==> src/rtl/output_packet_tx.sv <==
// Serial frame transmitter: a HEADER_BYTE then 4 buffered payload bytes, MSB first.
// The next byte is prefetched while the current one shifts, so bytes leave back-to-back.
module output_packet_tx #(
  parameter logic [7:0] HEADER_BYTE  = 8'hA5,
  parameter int         CLKS_PER_BIT = 50
) (
  input  logic       clk_50,
  input  logic       reset_n,
  input  logic       pkt_ready,
  input  logic [7:0] rd_data,
  output logic       read_buffer,
  output logic       tx_serial,
  output logic       tx_frame,
  output logic       byte_complete,
  output logic       busy
);
  localparam int CW = (CLKS_PER_BIT > 1) ? $clog2(CLKS_PER_BIT) : 1;
  localparam logic [CW-1:0] CLK_MAX = CW'(CLKS_PER_BIT - 1);

  typedef enum logic [1:0] {IDLE, HEADER, DATA, GAP} state_t;

  state_t        state_q, state_d;
  logic [CW-1:0] clk_cnt_q, clk_cnt_d;
  logic [2:0]    bit_cnt_q, bit_cnt_d;
  logic [1:0]    byte_idx_q, byte_idx_d;
  logic [7:0]    shift_q, shift_d;
  logic [7:0]    hold_q, hold_d;
  logic          rd_pend_q, rd_pend_d;
  logic          read_buffer_q, read_buffer_d;
  logic          tx_serial_q, tx_serial_d;
  logic          tx_frame_q, tx_frame_d;
  logic          byte_complete_q, byte_complete_d;
  logic          busy_q, busy_d;

  always_comb begin
    state_d    = state_q;
    clk_cnt_d  = clk_cnt_q;
    bit_cnt_d  = bit_cnt_q;
    byte_idx_d = byte_idx_q;
    shift_d    = shift_q;
    unique case (state_q)
      IDLE: if (pkt_ready) begin
        state_d    = HEADER;
        shift_d    = HEADER_BYTE;
        byte_idx_d = 2'd0;
        clk_cnt_d  = '0;
        bit_cnt_d  = 3'd7;
      end
      HEADER, DATA: begin
        if (clk_cnt_q == CLK_MAX) begin
          clk_cnt_d = '0;
          if (bit_cnt_q == 3'd0) begin
            bit_cnt_d = 3'd7;
            if (state_q == HEADER) begin
              state_d    = DATA;
              shift_d    = hold_q;
              byte_idx_d = 2'd0;
            end else if (byte_idx_q != 2'd3) begin
              shift_d    = hold_q;
              byte_idx_d = byte_idx_q + 2'd1;
            end else begin
              state_d = GAP;
            end
          end else begin
            bit_cnt_d = bit_cnt_q - 3'd1;
            shift_d   = {shift_q[6:0], 1'b0};
          end
        end else begin
          clk_cnt_d = clk_cnt_q + 1'b1;
        end
      end
      GAP: state_d = IDLE;
      default: state_d = IDLE;
    endcase
  end

  // Outputs are registered from the next-state view so they line up with the state they describe.
  always_comb begin
    tx_frame_d      = (state_d == HEADER) || (state_d == DATA);
    tx_serial_d     = tx_frame_d & shift_d[7];
    busy_d          = (state_d != IDLE);
    byte_complete_d = tx_frame_d && (clk_cnt_d == CLK_MAX) && (bit_cnt_d == 3'd0);
    read_buffer_d   = tx_frame_d && (clk_cnt_d == '0) && (bit_cnt_d == 3'd7) &&
                      ((state_d == HEADER) || (byte_idx_d != 2'd3));
    // Buffer data arrives the cycle after the pop pulse.
    rd_pend_d       = read_buffer_q;
    hold_d          = rd_pend_q ? rd_data : hold_q;
  end

  always_ff @(posedge clk_50 or negedge reset_n) begin
    if (!reset_n) begin
      state_q         <= IDLE;
      clk_cnt_q       <= '0;
      bit_cnt_q       <= 3'd0;
      byte_idx_q      <= 2'd0;
      shift_q         <= 8'd0;
      hold_q          <= 8'd0;
      rd_pend_q       <= 1'b0;
      read_buffer_q   <= 1'b0;
      tx_serial_q     <= 1'b0;
      tx_frame_q      <= 1'b0;
      byte_complete_q <= 1'b0;
      busy_q          <= 1'b0;
    end else begin
      state_q         <= state_d;
      clk_cnt_q       <= clk_cnt_d;
      bit_cnt_q       <= bit_cnt_d;
      byte_idx_q      <= byte_idx_d;
      shift_q         <= shift_d;
      hold_q          <= hold_d;
      rd_pend_q       <= rd_pend_d;
      read_buffer_q   <= read_buffer_d;
      tx_serial_q     <= tx_serial_d;
      tx_frame_q      <= tx_frame_d;
      byte_complete_q <= byte_complete_d;
      busy_q          <= busy_d;
    end
  end

  assign read_buffer   = read_buffer_q;
  assign tx_serial     = tx_serial_q;
  assign tx_frame      = tx_frame_q;
  assign byte_complete = byte_complete_q;
  assign busy          = busy_q;
endmodule

==> config.mk <==
export PLATFORM = asap7
export DESIGN_NAME = output_packet_tx
export DESIGN_NICKNAME = d
export VERILOG_FILES = /design/src/rtl/output_packet_tx.sv
export SDC_FILE = /design/constraint.sdc
export NUM_CORES = 1
export LEC_CHECK = 0
export BUFFER_PORTS_ARGS = -buffer_cell BUFx4_ASAP7_75t_R
export CAP_MARGIN = 40
export CORE_ASPECT_RATIO = 0.7
export CORE_UTILIZATION = 25
export CORNER = BC
export DETAILED_ROUTE_END_ITERATION = 7
export HOLD_SLACK_MARGIN = 2.0
export PLACE_DENSITY = 0.41
export SYNTH_ARGS = -nofsm -noshare
export SYNTH_HDL_FRONTEND = slang
export SYNTH_SLANG_ARGS = --single-unit
==> constraint.sdc <==
# times in ps, capacitances in fF
create_clock -name clk_50 -period 238 [get_ports clk_50]
set_clock_uncertainty 5 [all_clocks]
set_input_delay 71.4 -clock clk_50 [delete_from_list [all_inputs] [get_ports clk_50]]
set_output_delay 71.4 -clock clk_50 [all_outputs]
set_load 3 [all_outputs]
==> flow_summary.toml, run 1 <==
[outcome]
outcome = "finished clean"

[critical_path]
cp-end-kind = "flip-flop"
required_ps = 262
crit_type = "flip-flop to flip-flop"
critical_path.startpoint_type = "flip-flop"
startpoint = "state_q[0]"
regToRegStartpoint = "state_q[0]"
arrival_ps = 254
cp_max_fo = 8

[worst_hold_path]
worstHoldPathType = "flip-flop to flip-flop"
min_from = "read_buffer"

[layout]
nets = 278
areaGrowthSynthToFinish_pct = 19.0
layout-drive-gt1-share = 0.280
final_util = 0.307
n_antenna_cell = 0

[sta]
tightest_slew_ps = 114
rsz0062_at_grt = "no"
max_freq_mhz = 4340
relSlewSlack = 0.645
finalCriticalPeriod_ps = 230
hold_violations = 0
fin_tns_setup_ps = 0
period_share = 0.968
maxSlewViolCount = 0
final-setup-viol-count = 0
worst_slack_ps = 7.64

[clock_network]
cts.sinks = 35
postCtsSetupBuffers = 0
cts_buffers = 5
h-tree-depth = 2
tritoncts = "built"
post_cts_resized = 0
cts.clk_slew.worst_paths_ps = 17
clockBufferDepth = 2
ctsHoldBuffers = 0
cts_root_buf = "BUFx4"
insertion_delay_ps = 42

[synthesis]
synthesis.area_um2 = 30.0
synth_seq_cells = 35
ys_types = 34
yosysWarningCount = 1
synth.top_cell.area_share = 0.442
syn_inst = 210
dominantRegCellSynth = "DFFASRHQNx1"
async_flop_share = 1.00
synthTopCellsByArea = "DFFASRHQNx1, OAI21x1, NAND2x1"
ys_seq_area_frac = 0.442
avgSynthCellArea_um2 = 0.143
synth_top_cell_by_area = "DFFASRHQNx1"

[place]
io_buffers = 15
dp_hpwl_um = 451
globalplace.congestion = 0.558
dp_slack_ps = 12.2

[pwr]
vdd_drop_max_uv = 2210
power_leakage_nw = 21.8
power_density_nw_per_um2 = 9640

[drt]
num_vias = 2074
first_pass_iters = 4
route.detailed.drc = 0
ant_nets = 0
wire_per_inst_um = 1.78
drt_iter0_drc = 52
vias_per_cell = 6.21
drt-total-wl_um = 596

[die]
die-area_um2 = 169
fp.dieH_um = 11.2
ios = 16
die_w_um = 15.1
start_util = 0.258
num_rows = 33
coreArea_um2 = 116

[grt]
grt_use_m2 = 0.131
grt_use_m3 = 0.0644
grt_use_m4 = 0.0152
grt.overflow.total = 0
grt_max_degree = 36
track_usage = 0.0456
first_global_vias = 1841
busiest_layer = "M2"
grt_pass1_wl_um = 950

[flow_run]
max_cap_violations = 0
[report_power, final]
part,leakage [nW],switching [W],internal [W]
clock,0.718,0.0000802,0.0000865
combinational,17.0,0.0000114,0.00000534
sequential,4.13,0,0.000161
total,21.8,0.0000916,0.000253
[worst max-delay path: stages, from the launching register on]
cell and delay [ps]:
DFFASRHQNx1 48, BUFx3 24, OR2x6 21, OAI21x1 13
INVx4 12, OA21x2 18, OA22x2 19, AND5x1 30
AND4x2 25
[cells in the mapped netlist, drive strengths merged (3+ instances only)]
library cell / instances
OR4: 3
OR3: 9
OA211: 5
OR2: 6
INV: 30
BUF: 14
AO32: 7
AND5: 4
DFFASRHQN: 35
AND4: 4
OAI22: 4
NAND3: 3
OA21: 10
NOR2: 6
NAND2: 18
AND2: 10
AO21: 10
OAI21: 18
AND3: 5
[sequential cells by signal, summed over array words and instances, names as in the netlist, 2 cells and up]
signal and flops:
clk_cnt_q 6, state_q 2, shift_q 8, byte_idx_q 2, hold_q 8, bit_cnt_q 3
[placed cells by master, fill, tap and decap left out, drive strengths merged, types with 2 or more instances in the layout]
cell type / count
OAI21: 18
AO21: 10
OR3: 9
OA21: 10
OR2: 6
AND5: 4
TIEHI: 35
AOI21: 2
AND2: 10
NAND3: 3
OR5: 2
AO32: 7
INV: 31
NOR2: 6
DFFASRHQN: 35
NAND2: 18
OA211: 5
OAI22: 4
BUF: 37
AND3: 5
AND4: 4
OR4: 3
[metal layers]
| metal | wire length [um] | up-vias |
|---|---|---|
| M1 | - | 794 |
| M2 | 326 | 1203 |
| M3 | 220 | 65 |
| M4 | 33 | 12 |
| M5 | 15 | 0 |
| M6 | 0 | 0 |
| M7 | 0 | - |
[stage by stage]
step | hold slack (ps) | cell area, um^2 | power [W] | std cells
finish | 30.7 | 35.8 | 0.000345 | 334
global route | 32.4 | 35.8 | 0.000356 | 334
CTS | 31.5 | 35.8 | 0.000349 | 334
detailed placement | 29.8 | 34.8 | 0.000183 | 326
global placement | 32.0 | 34.8 | 0.000183 | 326
floorplan | 30.2 | 31.5 | 0.000172 | 244
[path summary, 6_finish.rpt]
kind	to	slack, ps	cells past startpoint
min in group asynchronous	hold_q[2]	35	1
max in group asynchronous	tx_frame	176	1
min reg2reg	rd_pend_q	31	1
max reg2reg	read_buffer	8	8
max	read_buffer	8	8
min	rd_pend_q	31	1
[final cells by class]
cell class	instances	area [um^2]
Clock inverter	1	0.0875
Tie cell	35	1.53
Multi-Input combinational cell	130	13.9
Fill cell	589	80.7
Sequential cell	35	13.3
Clock buffer	7	0.816
Inverter	30	1.36
Timing Repair Buffer	30	2.84
Tap cell	66	1.92
[kinds of logic (layout without fill, tap and decap cells)]
family                 count (synthesis)  in the layout  synth area share
AO/OA/AOI/OAI                         58             58             0.217
XOR/XNOR                               1              1           0.00583
buffers and inverters                 44             68            0.0932
flip-flops                            35             35             0.442
other                                  1             35           0.00146
AND/OR/NAND/NOR                       71             71             0.241
No activity file was read; power rests on OpenSTA's default activity.
==> run 2: changes to the inputs <==
- clock period: 238 -> 220 ps (I/O delays scaled with it)
==> flow_summary.toml, run 2 (synthesis results as in run 1) <==
[outcome]
outcome = "finished clean"

[die]
coreArea_um2 = 116
fp.dieH_um = 11.2
start_util = 0.258
die_w_um = 15.1
ios = 16
num_rows = 33
die-area_um2 = 169

[sta]
maxSlewViolCount = 0
relSlewSlack = 0.640
tightest_slew_ps = 115
max_freq_mhz = 4560
final-setup-viol-count = 0
finalCriticalPeriod_ps = 220
rsz0062_at_grt = "yes"
hold_violations = 0
period_share = 0.998

[drt]
num_vias = 2177
top_layer = "M5"
m4_length_um = 44
wl_m2_um = 333
ant_nets = 0
drt_iter0_drc = 32
wire_per_inst_um = 1.78
dr_wl_m3_um = 238
vias_per_cell = 6.15
drt-total-wl_um = 630
route.detailed.drc = 0
first_pass_iters = 3

[critical_path]
cp_max_fo = 8
critical_path.startpoint_type = "flip-flop"
required_ps = 244
startpoint = "state_q[0]"
arrival_ps = 243
cp-end-kind = "flip-flop"
crit_type = "flip-flop to flip-flop"
regToRegStartpoint = "state_q[0]"

[pwr]
total_power_w = 0.000345
power_leakage_nw = 25.0
vdd_drop_max_uv = 2620
power_density_nw_per_um2 = 9160

[layout]
n_antenna_cell = 0
regArea_um2 = 13.3
layout-drive-gt1-share = 0.351
layout_common_cells = "DFFASRHQNx1, TIEHIx1, BUFx3"
n_fill_cell = 590
multi_input_area_um2 = 14.0
final_cell_area_um2 = 37.6
nets = 298
areaGrowthSynthToFinish_pct = 25.3
largestRegisters = "hold_q (8), shift_q (8), clk_cnt_q (6)"

[grt]
grt_max_degree = 36
track_usage = 0.0481
first_global_vias = 1931
grt_pass1_wl_um = 998
grt.overflow.total = 0

[clock_network]
insertion_delay_ps = 42
h-tree-depth = 2
cts.clk_slew.worst_paths_ps = 17
cts_buffers = 5
clockBufferDepth = 2
tritoncts = "built"
ctsHoldBuffers = 0
cts_root_buf = "BUFx4"
cts.sinks = 35

[worst_hold_path]
worstHoldPathType = "primary input to asynchronous set/reset pin"

[place]
globalplace.congestion = 0.550
dp_hpwl_um = 488
io_buffers = 15
placed_cell_area_um2 = 36.3

[flow_run]
max_cap_violations = 0
## run 2: changes by cell type in the layout (fill, tap and decap cells not counted), sizes merged
cell  delta
INV      +1
BUF     +19
## run 2: final cells by class
| type | count | share of cell area |
|---|---|---|
| clock buffers | 6 | 0.0155 |
| clock inverters | 2 | 0.00387 |
| inverters | 30 | 0.0364 |
| multi-input cells | 130 | 0.372 |
| flip-flops and latches | 35 | 0.352 |
| well taps | 66 | 0.0511 |
| tie cells | 35 | 0.0407 |
| repair buffers | 50 | 0.128 |
## run 2: metal layers
metal / track usage / up-vias
M7: 0 / -
M2: 0.137 / 1246
M1: - / 834
M5: 0.0138 / 0
M4: 0.0173 / 11
M6: 0 / 0
M3: 0.0704 / 86
## run 2: final timing paths
kind,endpoint,slack [ps],cells past startpoint
hold reg to reg,rd_pend_q,29,1
hold / removal,hold_q[2],28,1
min in group clk_50,rd_pend_q,29,1
setup reg to reg,read_buffer,0.5,8
max in group asynchronous,state_q[1],161,1
setup / recovery,read_buffer,0.5,8
## run 2: repair_timing
action	in CTS	in global routing
setup endpoints to repair	3	2
setup buffers	1	3
resized for setup	5	4
pin swaps	0	5
## run 2: report_power, final
group	internal [W]	switching (W)	leakage [nW]
clock	0.0000650	0.0000870	0.522
combinational	0.00000578	0.0000125	20.4
sequential	0.000175	0	4.13
## run 2: critical path: stages (launching register included)
cell and delay, ps:
DFFASRHQNx1 50, BUFx6f 19, OR2x6 18, OAI21x1 12, INVx4 9, OA21x2 17
OA22x2 18, AND5x1 29, AND4x2 26
## run 2: per-stage QoR
step	hold WS, ps	setup slack [ps]	util	cells	TNS, ps
6_report	28.4	0.483	0.323	354	0
5_1_grt	26.9	-2.61	0.323	354	-3.44
4_1_cts	29.6	-0.522	0.320	351	-0.522
3_5_place_dp	29.8	-1.11	0.312	342	-1.11
3_3_place_gp	29.5	-1.47	0.312	342	-1.47
2_1_floorplan	30.2	-0.319	-	244	-0.319
==> run 3: changes to the inputs <==
- BUFFER_PORTS_ARGS: -buffer_cell BUFx4_ASAP7_75t_R -> -buffer_cell BUFx2_ASAP7_75t_R
- CTS_BUF_LIST: default -> BUFx4_ASAP7_75t_R BUFx8_ASAP7_75t_R
==> flow_summary.toml, run 3 (synthesis results as in run 1) <==
[outcome]
outcome = "complete, but fails checks"
violations = "setup timing"

[clock_network]
cts.clk_slew.worst_paths_ps = 17
ctsHoldBuffers = 0
tritoncts = "built"
cts_root_buf = "BUFx4"
h-tree-depth = 2
clockBufferDepth = 2
insertion_delay_ps = 42
cts_buffers = 5
cts.sinks = 35

[sta]
final-setup-viol-count = 2
relSlewSlack = 0.633
max_freq_mhz = 4510
hold_violations = 0
rsz0062_at_grt = "yes"
worst_slack_ps = -1.52
period_share = 1.01
maxSlewViolCount = 0
finalCriticalPeriod_ps = 222
tightest_slew_ps = 117

[critical_path]
arrival_ps = 245
critical_path.startpoint_type = "flip-flop"
required_ps = 243
crit_family = "simple AND/OR/NAND/NOR gates"
crit_buf_inv = 1
cpMaxStageDelayCell = "DFFASRHQNx1"
crit_chain = "XNOR2x1 -> BUFx3 -> OR3x1 -> OA211x2 -> AND2x2 -> AND4x1 -> AND5x1"
cp_max_fo = 11
crit_type = "flip-flop to flip-flop"
cp-end-kind = "flip-flop"
critPathMaxStageDelay_ps = 50

[flow_run]
max_cap_violations = 0

[drt]
ant_nets = 0
wire_per_inst_um = 1.79
drt_iter0_drc = 67
vias_per_cell = 6.29
num_vias = 2203
route.detailed.drc = 0
first_pass_iters = 2
drt-total-wl_um = 627

[layout]
n_antenna_cell = 0
layout_common_cells = "DFFASRHQNx1, TIEHIx1, BUFx3"
fin_cells = 350
final_util = 0.315
largestRegisters = "hold_q (8), shift_q (8), clk_cnt_q (6)"
areaGrowthSynthToFinish_pct = 22.1
layout-drive-gt1-share = 0.335
nets = 294

[grt]
track_usage = 0.0482
grt_pass1_wl_um = 1000
grt.overflow.total = 0
first_global_vias = 1899
grt_max_degree = 36

[place]
globalplace.congestion = 0.546
dp_cells = 340
io_buffers = 15
dp_hpwl_um = 481

[die]
num_rows = 33
fp.dieH_um = 11.2
die-area_um2 = 169
coreArea_um2 = 116
die_w_um = 15.1
start_util = 0.258
ios = 16

[pwr]
power_leakage_nw = 23.4
vdd_drop_max_uv = 2330
p_sw_frac = 0.284
comb_power_share = 0.046
total_power_w = 0.000346
power_density_nw_per_um2 = 9430
p_int_w = 0.000247
power.net_switching_w = 0.0000984
seqPwrFrac = 0.505
p_clk_frac = 0.449

[worst_hold_path]
worstHoldPathType = "primary input to flip-flop"
==> run 3: layer usage <==
layer | track usage | up-vias | part of all wire | wire length [um]
M6 | 0 | 0 | 0 | 0
M2 | 0.140 | 1276 | 0.54 | 340
M5 | 0.0160 | 0 | 0.026 | 16
M7 | 0 | - | 0 | 0
M4 | 0.0154 | 12 | 0.065 | 41
M3 | 0.0681 | 90 | 0.36 | 228
M1 | - | 825 | - | -
==> run 3: final cells by class <==
| cell class | count | area, um^2 |
|---|---|---|
| Sequential cell | 35 | 13.3 |
| Inverter | 30 | 1.37 |
| Clock buffer | 6 | 0.612 |
| Timing Repair Buffer | 46 | 3.86 |
| Tap cell | 66 | 1.92 |
| Fill cell | 593 | 79.8 |
| Tie cell | 35 | 1.53 |
| Multi-Input combinational cell | 130 | 14.0 |
| Clock inverter | 2 | 0.146 |
==> run 3: stage by stage <==
stage	setup slack [ps]	setup TNS [ps]	hold WS [ps]	area (um^2)
global placement	0.543	0	30.6	35.6
floorplan	-0.319	-0.319	30.2	31.5
detailed placement	-0.0447	-0.0447	29.2	35.6
finish	-1.52	-2.79	28.1	36.7
CTS	-0.306	-0.317	27.2	36.7
global route	-5.51	-16.4	26.1	36.7
==> run 3: repair_timing <==
item | CTS | global route
gates resized for setup | 4 | 0
setup endpoints to repair | 1 | 5
pin swaps | 0 | 1
setup buffers | 2 | 0
==> run 3: power groups by stage <==
stage | clock [W] | sequential (W) | combinational [W]
after floorplan | 0 | 0.000180 | 0.00000621
final | 0.000155 | 0.000175 | 0.0000159
after global placement | 0 | 0.000180 | 0.0000159
after global routing | 0.000167 | 0.000174 | 0.0000173
after CTS | 0.000158 | 0.000175 | 0.0000159
after detailed placement | 0 | 0.000180 | 0.0000159
==> run 3: worst paths after layout <==
| check | slack, ps | depth (start not counted) | startpoint | end |
|---|---|---|---|---|
| max | -2 | 7 | state_q[0] | byte_complete |
| min | 28 | 3 | rd_data[2] | hold_q[2] |
| max reg2reg | -2 | 7 | state_q[0] | byte_complete |
| min reg2reg | 29 | 1 | read_buffer | rd_pend_q |
| max in group asynchronous | 148 | 1 | reset_n | state_q[0] |
| min in group asynchronous | 38 | 1 | reset_n | hold_q[2] |
==> run 3: worst min-delay path, stage by stage <==
cell and delay [ps]:
BUFx2 11, NAND2x1 7, OAI21x1 5
